$ cat src/rtl/trace_dump_controller_if.sv
// Valid/ready beat stream carrying trace entries out of the dump controller.
interface trace_dump_controller_if #(
  parameter int W = 256
);
  logic         dump_valid;
  logic         dump_ready;
  logic [W-1:0] dump_data;
  logic         dump_cf;
  logic         dump_last;

  modport master (output dump_valid, dump_data, dump_cf, dump_last, input dump_ready);
  modport slave  (input dump_valid, dump_data, dump_cf, dump_last, output dump_ready);
endinterface

$ cat src/rtl/trace_dump_controller.sv
// Enables/counts trace capture while idle; on dump_start freezes the circular
// trace buffer and streams its valid entries oldest-first with backpressure.
module trace_dump_controller #(
  parameter int N            = 8,
  parameter int DATA_WIDTH   = 32,
  parameter int TB_SIZE      = 64,
  parameter int READ_LATENCY = 2,
  parameter int FIFO_DEPTH   = READ_LATENCY + 2,
  localparam int AW = $clog2(TB_SIZE),
  localparam int CW = $clog2(TB_SIZE + 1),
  localparam int W  = N * DATA_WIDTH
) (
  input  logic                         clk,
  input  logic                         reset,
  input  logic                         trace_enable,
  input  logic                         dump_start,
  input  logic                         tb_wr_commit,
  input  logic [AW-1:0]                tb_ptr_in,
  output logic                         tracing,
  output logic [AW-1:0]                tb_read_address,
  input  logic [W-1:0]                 tb_data_in,
  input  logic                         tb_cf_in,
  trace_dump_controller_if.master      dump,
  output logic                         busy,
  output logic                         dump_done
);
  localparam int FW  = (FIFO_DEPTH > 1) ? $clog2(FIFO_DEPTH) : 1;
  localparam int FCW = $clog2(FIFO_DEPTH + 1);
  localparam logic [CW-1:0] FULL = CW'(TB_SIZE);

  typedef enum logic [1:0] {IDLE, FREEZE, READ, DONE} state_e;

  state_e                state_q;
  logic [CW-1:0]         fill_q, issue_left_q, beats_left_q;
  logic [AW-1:0]         rd_ptr_q, addr_q, rd_ptr_d;
  logic                  tracing_q, busy_q, done_q;
  logic [READ_LATENCY:0] vld_pipe_q;
  logic [W:0]            fifo_mem [FIFO_DEPTH];
  logic [FW-1:0]         wr_idx_q, rd_idx_q;
  logic [FCW-1:0]        fcnt_q;
  logic                  push, pop, issue, credit_ok;
  int                    inflight;

  function automatic logic [AW-1:0] ptr_inc(input logic [AW-1:0] p);
    return (p == AW'(TB_SIZE - 1)) ? '0 : p + AW'(1);
  endfunction

  function automatic logic [FW-1:0] fifo_inc(input logic [FW-1:0] p);
    return (p == FW'(FIFO_DEPTH - 1)) ? '0 : p + FW'(1);
  endfunction

  // Credit counts every read already issued but not yet in the FIFO; a pop
  // this cycle frees a slot, which keeps the stream bubble-free.
  always_comb begin
    inflight = 0;
    for (int i = 0; i <= READ_LATENCY; i++) inflight += int'(vld_pipe_q[i]);
  end

  assign push      = vld_pipe_q[READ_LATENCY];
  assign pop       = dump.dump_valid & dump.dump_ready;
  assign credit_ok = (int'(fcnt_q) + inflight - int'(pop)) < FIFO_DEPTH;
  assign issue     = (state_q == READ) && (issue_left_q != '0) && credit_ok;
  assign rd_ptr_d  = (fill_q == FULL) ? ptr_inc(tb_ptr_in) : '0;

  assign dump.dump_valid = (fcnt_q != '0);
  assign dump.dump_data  = fifo_mem[rd_idx_q][W-1:0];
  assign dump.dump_cf    = fifo_mem[rd_idx_q][W];
  assign dump.dump_last  = dump.dump_valid && (beats_left_q == CW'(1));
  assign tracing         = tracing_q;
  assign tb_read_address = addr_q;
  assign busy            = busy_q;
  assign dump_done       = done_q;

  always_ff @(posedge clk) begin
    if (push) fifo_mem[wr_idx_q] <= {tb_cf_in, tb_data_in};
  end

  always_ff @(posedge clk) begin
    if (reset) begin
      state_q      <= IDLE;
      fill_q       <= '0;
      issue_left_q <= '0;
      beats_left_q <= '0;
      rd_ptr_q     <= '0;
      addr_q       <= '0;
      tracing_q    <= 1'b0;
      busy_q       <= 1'b0;
      done_q       <= 1'b0;
      vld_pipe_q   <= '0;
      wr_idx_q     <= '0;
      rd_idx_q     <= '0;
      fcnt_q       <= '0;
    end else begin
      done_q     <= 1'b0;
      vld_pipe_q <= {vld_pipe_q[READ_LATENCY-1:0], issue};
      if (push) wr_idx_q <= fifo_inc(wr_idx_q);
      if (pop)  rd_idx_q <= fifo_inc(rd_idx_q);
      case ({push, pop})
        2'b10:   fcnt_q <= fcnt_q + FCW'(1);
        2'b01:   fcnt_q <= fcnt_q - FCW'(1);
        default: fcnt_q <= fcnt_q;
      endcase
      if (issue) begin
        addr_q       <= rd_ptr_q;
        rd_ptr_q     <= ptr_inc(rd_ptr_q);
        issue_left_q <= issue_left_q - CW'(1);
      end
      if (pop) beats_left_q <= beats_left_q - CW'(1);

      case (state_q)
        IDLE: begin
          tracing_q <= trace_enable;
          if (tb_wr_commit && tracing_q && fill_q != FULL) fill_q <= fill_q + CW'(1);
          if (dump_start) begin
            tracing_q <= 1'b0;
            busy_q    <= 1'b1;
            state_q   <= FREEZE;
          end
        end
        // A commit coincident with dump_start has landed in fill_q/tb_ptr_in by now.
        FREEZE: begin
          rd_ptr_q     <= rd_ptr_d;
          issue_left_q <= fill_q;
          beats_left_q <= fill_q;
          if (fill_q == '0) begin
            state_q <= DONE;
            done_q  <= 1'b1;
          end else begin
            state_q <= READ;
          end
        end
        READ: begin
          if (pop && beats_left_q == CW'(1)) begin
            state_q <= DONE;
            done_q  <= 1'b1;
          end
        end
        default: begin
          fill_q    <= '0;
          tracing_q <= trace_enable;
          busy_q    <= 1'b0;
          state_q   <= IDLE;
        end
      endcase
    end
  end
endmodule
$ cat src/flat_wrapper.sv
// flat-port wrapper written by rule: the top's interface ports become plain ports
module trace_dump_controller_flat 
#(
  parameter int N            = 8,
  parameter int DATA_WIDTH   = 32,
  parameter int TB_SIZE      = 64,
  parameter int READ_LATENCY = 2,
  parameter int FIFO_DEPTH   = READ_LATENCY + 2,
  localparam int AW = $clog2(TB_SIZE),
  localparam int CW = $clog2(TB_SIZE + 1),
  localparam int W  = N * DATA_WIDTH
)
  (clk, reset, trace_enable, dump_start, tb_wr_commit, tb_ptr_in, tracing, tb_read_address, tb_data_in, tb_cf_in, busy, dump_done, dump_dump_valid, dump_dump_data, dump_dump_cf, dump_dump_last, dump_dump_ready);
  trace_dump_controller_if dump_i ();
  input  logic clk;
  input  logic reset;
  input  logic trace_enable;
  input  logic dump_start;
  input  logic tb_wr_commit;
  input  logic [AW-1:0] tb_ptr_in;
  output logic tracing;
  output logic [AW-1:0] tb_read_address;
  input  logic [W-1:0] tb_data_in;
  input  logic tb_cf_in;
  output logic busy;
  output logic dump_done;
  output wire logic [$bits(dump_i.dump_valid)-1:0] dump_dump_valid;
  output wire logic [$bits(dump_i.dump_data)-1:0] dump_dump_data;
  output wire logic [$bits(dump_i.dump_cf)-1:0] dump_dump_cf;
  output wire logic [$bits(dump_i.dump_last)-1:0] dump_dump_last;
  input wire logic [$bits(dump_i.dump_ready)-1:0] dump_dump_ready;
  assign dump_dump_valid = dump_i.dump_valid;
  assign dump_dump_data = dump_i.dump_data;
  assign dump_dump_cf = dump_i.dump_cf;
  assign dump_dump_last = dump_i.dump_last;
  assign dump_i.dump_ready = dump_dump_ready;
  trace_dump_controller #(.N(N), .DATA_WIDTH(DATA_WIDTH), .TB_SIZE(TB_SIZE), .READ_LATENCY(READ_LATENCY), .FIFO_DEPTH(FIFO_DEPTH)) u_core (.clk(clk), .reset(reset), .trace_enable(trace_enable), .dump_start(dump_start), .tb_wr_commit(tb_wr_commit), .tb_ptr_in(tb_ptr_in), .tracing(tracing), .tb_read_address(tb_read_address), .tb_data_in(tb_data_in), .tb_cf_in(tb_cf_in), .dump(dump_i), .busy(busy), .dump_done(dump_done));
endmodule
$ cat config.mk
export PLATFORM = asap7
export DESIGN_NAME = trace_dump_controller_flat
export DESIGN_NICKNAME = d
export VERILOG_FILES = /design/src/rtl/trace_dump_controller_if.sv /design/src/rtl/trace_dump_controller.sv /design/src/flat_wrapper.sv
export SDC_FILE = /design/constraint.sdc
export NUM_CORES = 1
export LEC_CHECK = 0
export ABC_CLOCK_PERIOD_IN_PS = 570
export BUFFER_PORTS_ARGS = -buffer_cell BUFx4_ASAP7_75t_R
export CORE_MARGIN = 1
export CORE_UTILIZATION = 64
export CORNER = TC
export DETAILED_ROUTE_END_ITERATION = 7
export GPL_ROUTABILITY_DRIVEN = 0
export PLACE_DENSITY = 0.95
export SLEW_MARGIN = 25
export SYNTH_ARGS = -nofsm -noshare
export SYNTH_HDL_FRONTEND = slang
export SYNTH_SLANG_ARGS = --single-unit
$ cat constraint.sdc
# times in ps, capacitances in fF
create_clock -name clk -period 570 [get_ports clk]
set_clock_uncertainty 5 [all_clocks]
set_input_delay 114 -clock clk [delete_from_list [all_inputs] [get_ports clk]]
set_output_delay 114 -clock clk [all_outputs]
set_load 1 [all_outputs]
==> results.toml, run 1 <==
[status]
status = "finished with violations"
violations = "setup timing"

[synth]
post-synth-top-area-cell = "DFFHQNx1"
synth_cells = 5608
synth_nets = 5877
yosys_register_bits = 1078
synth_cell_types = 39
synth_top_area_share_pct = 45.3
synth_area_leaders = "DFFHQNx1 (45%), AO21x1 (20%), NOR2x1 (13%), OA211x2 (4.6%), BUFx2 (4.3%)"
seq_area_frac_synth_pct = 45.3
syn_area_um2 = 694
yosysWarnings = 1
synthArstFlopShare_pct = 0
synthFlopType = "DFFHQNx1"
postSynthAreaPerCell_um2 = 0.124

[floorplan]
design.core.area_um2 = 1070
fp.dieH_um = 34.9
die-area_um2 = 1220
row_count = 121
ios = 537
die_x_um = 34.9
initial_utilization_pct = 64.6

[sta]
timing.fmax_mhz = 1700
fin_crit_ps = 589
fin_crit_sh_pct = 103
hold_viol_final = 0
finalHoldWorstSlack_ps = 27.9
finalSetupViolCount = 15
worst_pin_slew_ps = 279
max-slew-margin-rel_pct = 12.8
tns_ps = -163
slew_violations = 0
finalWorstSetupSlack_ps = -19.1

[worst_hold_path]
hold_class = "primary input to register"
hold_depth = 2

[global_routing]
grt_pass1_vias = 43800
grt_start_max_net_pins = 160
grt-ovfl-total = 0
grtUsageTotal_pct = 13.4
grt_pass1_wl_mm = 22.0

[setup_path]
cp.depth = 5
reg2reg_depth = 6
path_class = "register to output pin"
crit_path_top_delay_cell = "OA211x2"
critPathLaunchType = "register"
path_max_fanout = 92
cp_cell_sequence = "BUFx3 > BUFx6f > OA211x2 > AO21x1 > BUFx4"
crit_buf_inv = 3
endpoint_kind = "output pin"
cp.arrival_ps = 470
worst_ep_required_time_ps = 451
cp_slowest_stage_delay_ps = 80
path_delay_family = "compound AO/OA/AOI/OAI gates"

[route]
routed_wirelength_mm = 14.1
via_per_inst = 7.61
drc_errors = 0
ant_nets = 0
vias = 47359
wl_per_cell_um = 2.27
dr.first_iter.drc_count = 1411
drtPass1Iterations = 6

[layout]
final_nets = 6147
syn_to_final_growth_pct = 10.1
diodes = 0
layout-drive-gt1-share_pct = 22.7
final_util_pct = 71.1
final_common_cell = "AO21x1"
layout_common_cells = "AO21x1 (1556), DFFHQNx1 (1076), NOR2x1 (1041)"

[placed_design]
place_hpwl_mm = 9.38
portBuffers = 536

[run]
drv_cap = 0

[clock_tree]
cts.htree.levels = 2
cts_tree = "built"
clkSinkCount = 1078
clkLatencyLatePin_ps = 107
clockRootBuffer = "BUFx8"
path_clk_slew_ps = 21
cts_buffer_depth = 3
cts_buffers = 54

[power]
vdd_drop_max_mv = 6.90
powerDensity_nw_per_um2 = 7870
leakage_nw = 786
[registers in the layout (all words and copies together), names as in the netlist, named ones only]
register	cells
u_core.dump_done	1
u_core.vld_pipe_q	3
u_core.busy	1
u_core.fill_q	7
u_core.beats_left_q	7
u_core.wr_idx_q	2
u_core.rd_ptr_q	6
u_core.fcnt_q	3
u_core.issue_left_q	7
u_core.fifo_mem	1028
u_core.state_q	2
u_core.tb_read_address	6
u_core.tracing	1
u_core.rd_idx_q	2
[Yosys cell counts, types with 5 or more instances]
cell type and number:
XNOR2x2 13, AO32x1 5, OR3x1 20, DFFHQNx1 1078
NAND2x1 269, AND4x1 7, AO21x1 1556, OA211x2 272
OA22x2 5, AND2x2 274, OR2x2 6, AOI21x1 6
AND3x1 24, BUFx2 407, XOR2x2 6, OA21x2 19
NOR2x1 1041, INVx1 550, BUFx3 6, AOI211x1 7
[where the power goes]
part	leakage, nW	total, mW	switching [mW]	internal [mW]
clock network	36.4	1.61	0.764	0.843
logic	509	1.61	0.686	0.924
registers	240	2.79	0.108	2.68
[layer usage]
metal	wire length (um)	share of wire [%]	track usage (%)
M5	583	4.1	3.44
M7	0	0	0
M3	6700	48	27.0
M2	4690	33	30.8
M4	2130	15	4.75
M6	2	0.014	0
[what timing repair did]
item,4_1_cts,5_1_grt
hold buffers,0,0
setup endpoints to repair,0,130
setup buffers,0,4
resized for setup,0,3
[cell type report]
type / instances / area [um2]
inverters: 551 / 24.2
repair buffers: 632 / 67.9
multi-input cells: 3561 / 324
well taps: 303 / 8.84
clock inverters: 11 / 1.22
fillers: 4569 / 311
flip-flops and latches: 1078 / 314
clock buffers: 88 / 22.8
[worst paths after layout]
| path | start | to | slack, ps |
|---|---|---|---|
| hold / removal | tb_data_in[16] | u_core.fifo_mem[2][16] | 28 |
| setup / recovery | register | dump_dump_data[51] | -19 |
| setup reg to reg | u_core.vld_pipe_q[2] | u_core.fifo_mem[1][176] | 149 |
| hold reg to reg | u_core.vld_pipe_q[1] | u_core.vld_pipe_q[2] | 56 |
[cell families (layout without fill, tap and decap cells)]
kind of cell           after synthesis  count (layout)  share of synthesized area [%]
AO/OA/AOI/OAI                     1886            1886                           25.3
AND/OR/NAND/NOR                   1656            1656                           21.0
flip-flops                        1078            1078                           45.3
buffers and inverters              969            1282                           7.93
XOR/XNOR                            19              19                          0.439
[through the flow]
step | power [mW] | setup slack [ps] | area [um2] | cells
floorplan | 3.84 | 227 | 694 | 5608
global placement | 4.45 | 130 | 738 | 6118
detailed placement | 4.47 | 128 | 738 | 6118
CTS | 6.01 | 5.70 | 762 | 6217
global route | 6.14 | -1.40 | 764 | 6224
finish | 6.01 | -19.1 | 764 | 6224
(Power assumes the default switching activity.)
==> run 2, diff against run 1 <==
--- a/config.mk
+++ b/config.mk
@@ -5,7 +5,7 @@
 export SDC_FILE = /design/constraint.sdc
 export NUM_CORES = 1
 export LEC_CHECK = 0
-export ABC_CLOCK_PERIOD_IN_PS = 570
+export ABC_CLOCK_PERIOD_IN_PS = 760
 export BUFFER_PORTS_ARGS = -buffer_cell BUFx4_ASAP7_75t_R
 export CORE_MARGIN = 1
 export CORE_UTILIZATION = 64
==> constraint.sdc (replaced) <==
# times in ps, capacitances in fF
create_clock -name clk -period 760 [get_ports clk]
set_clock_uncertainty 5 [all_clocks]
set_input_delay 152 -clock clk [delete_from_list [all_inputs] [get_ports clk]]
set_output_delay 152 -clock clk [all_outputs]
set_load 1 [all_outputs]
==> run 2 against run 1 <==
The run now ends clean. Routed wire length increased by 2.1%. Setup slack improved by 70 ps. Sequential share of layout area hardly changed. First-iteration DRC count increased by 13%. Flip-flop and latch count unchanged. Cell count decreased by 0.34%. Combinational power decreased by 25%. Register-to-register slack improved by 140 ps.
==> results.toml, run 2 (synthesis gave the netlist of run 1 again) <==
[sta]
worst_pin_slew_ps = 270
fin_crit_sh_pct = 93.3
finalWorstSetupSlack_ps = 51.1
hold_viol_final = 0
tns_ps = 0
finalSetupViolCount = 0
rsz0062_at_grt = "no"
slew_violations = 0
max-slew-margin-rel_pct = 15.5
fin_crit_ps = 709
timing.fmax_mhz = 1410

[route]
ant_nets = 0
wl_per_cell_um = 2.32
drc_errors = 0
m4_length_mm = 2.24
drtPass1Iterations = 4
via_per_inst = 7.68
dr.first_iter.drc_count = 1598
m3_length_mm = 6.75
wl_m2_mm = 4.81
vias = 47638
routed_wirelength_mm = 14.4

[setup_path]
path_max_fanout = 71
critPathLaunchType = "register"
cp.arrival_ps = 552
worst_ep_required_time_ps = 603
path_class = "register to output pin"
endpoint_kind = "output pin"

[floorplan]
design.core.area_um2 = 1070
die-area_um2 = 1220
fp.dieH_um = 34.9
die_x_um = 34.9
initial_utilization_pct = 64.6
ios = 537
row_count = 121

[worst_hold_path]
hold_class = "register to register"

[clock_tree]
clkLatencyLatePin_ps = 108
cts.htree.levels = 2
path_clk_slew_ps = 18
cts_buffers = 54
clockRootBuffer = "BUFx8"
cts_resized = 0
cts_buffer_depth = 3
cts_hold_buf = 0
postCtsSetupRepairBufs = 0
cts_tree = "built"
clkSinkCount = 1078

[global_routing]
grt_pass1_wl_mm = 22.3
grt_pass1_vias = 44029
grt_start_max_net_pins = 125
grtUsageTotal_pct = 13.7
grt-ovfl-total = 0

[layout]
layout_common_cells = "AO21x1 (1556), DFFHQNx1 (1076), NOR2x1 (1041)"
n_fill_cell = 4497
layout-drive-gt1-share_pct = 22.4
final_nets = 6125
final_common_cell = "AO21x1"
regMostFlops = "u_core.fifo_mem"
diodes = 0
largest_reg_flops = 1028
syn_to_final_growth_pct = 10.1
design_area_um2 = 763

[power]
p_int_mw = 3.34
leakage_nw = 787
clkPwrFrac_pct = 27.1
powerDensity_nw_per_um2 = 5920
p_comb_share_pct = 26.6
swShare_pct = 26.0
seqPwrFrac_pct = 46.4
switchingPower_mw = 1.17
vdd_drop_max_mv = 7.19

[placed_design]
placed_cell_area_um2 = 735
place_hpwl_mm = 9.53
portBuffers = 536
pre_cts_slack_ps = 211

[run]
drv_cap = 0

[status]
status = "completed"
## run 2: changes by cell type in the layout (fill, tap and decap cells not counted), moves of 2 or more
cell / change
BUFx10: +3
BUFx2: -2
INVx3: -2
BUFx24: +6
INVx6: +3
BUFx3: -16
INVx5: +2
BUFx6f: -15
## run 2: worst paths after layout
check | start | endpoint | slack [ps] | cells past startpoint
worst max-delay path | register | dump_dump_data[180] | 51 | 4
worst min-delay path | u_core.issue_left_q[6] | u_core.issue_left_q[6] | 59 | 1
worst max register to register | u_core.vld_pipe_q[2] | u_core.fifo_mem[3][128] | 288 | 7
worst min register to register | u_core.issue_left_q[6] | u_core.issue_left_q[6] | 59 | 1
## run 2: cell type report
type                            count  area (um2)  area share (%)
Clock buffer                       86        22.9            2.99
Clock inverter                     14        1.43           0.187
Inverter                          551        24.2            3.17
Multi-Input combinational cell   3561         324            42.5
Sequential cell                  1078         314            41.2
Tap cell                          303        8.84            1.16
Timing Repair Buffer              610        67.4            8.83
## run 2: stage by stage
stage                     hold slack [ps]  instances  utilization, %  power, mW
final                                59.2       6203            71.1       4.52
after detailed placement             57.9       6091            68.4       3.34
after global routing                 56.7       6203            71.1       4.62
after global placement               56.5       6091            68.4       3.33
after floorplan                      53.6       5608               -       2.88
after CTS                            57.7       6191            70.6       4.52
## run 2: critical path, cell delays in order, from the launching register on
cell      delay, ps
DFFHQNx3        107
BUFx3            63
BUFx3            97
AO21x1           49
BUFx4            27
## run 2: layer usage
metal	global-route usage (%)	vias to the layer above
M7	0	-
M6	0	4
M5	3.53	12
M4	6.05	445
M3	27.0	3306
M2	30.6	25196
M1	-	18675
## run 2: power groups by stage
stage	registers (mW)	clock network [mW]	logic, mW
6_report	2.10	1.22	1.20
5_1_grt	2.10	1.27	1.25
4_1_cts	2.10	1.22	1.19
3_5_place_dp	2.16	0	1.18
3_3_place_gp	2.15	0	1.17
2_1_floorplan	2.14	0	0.736
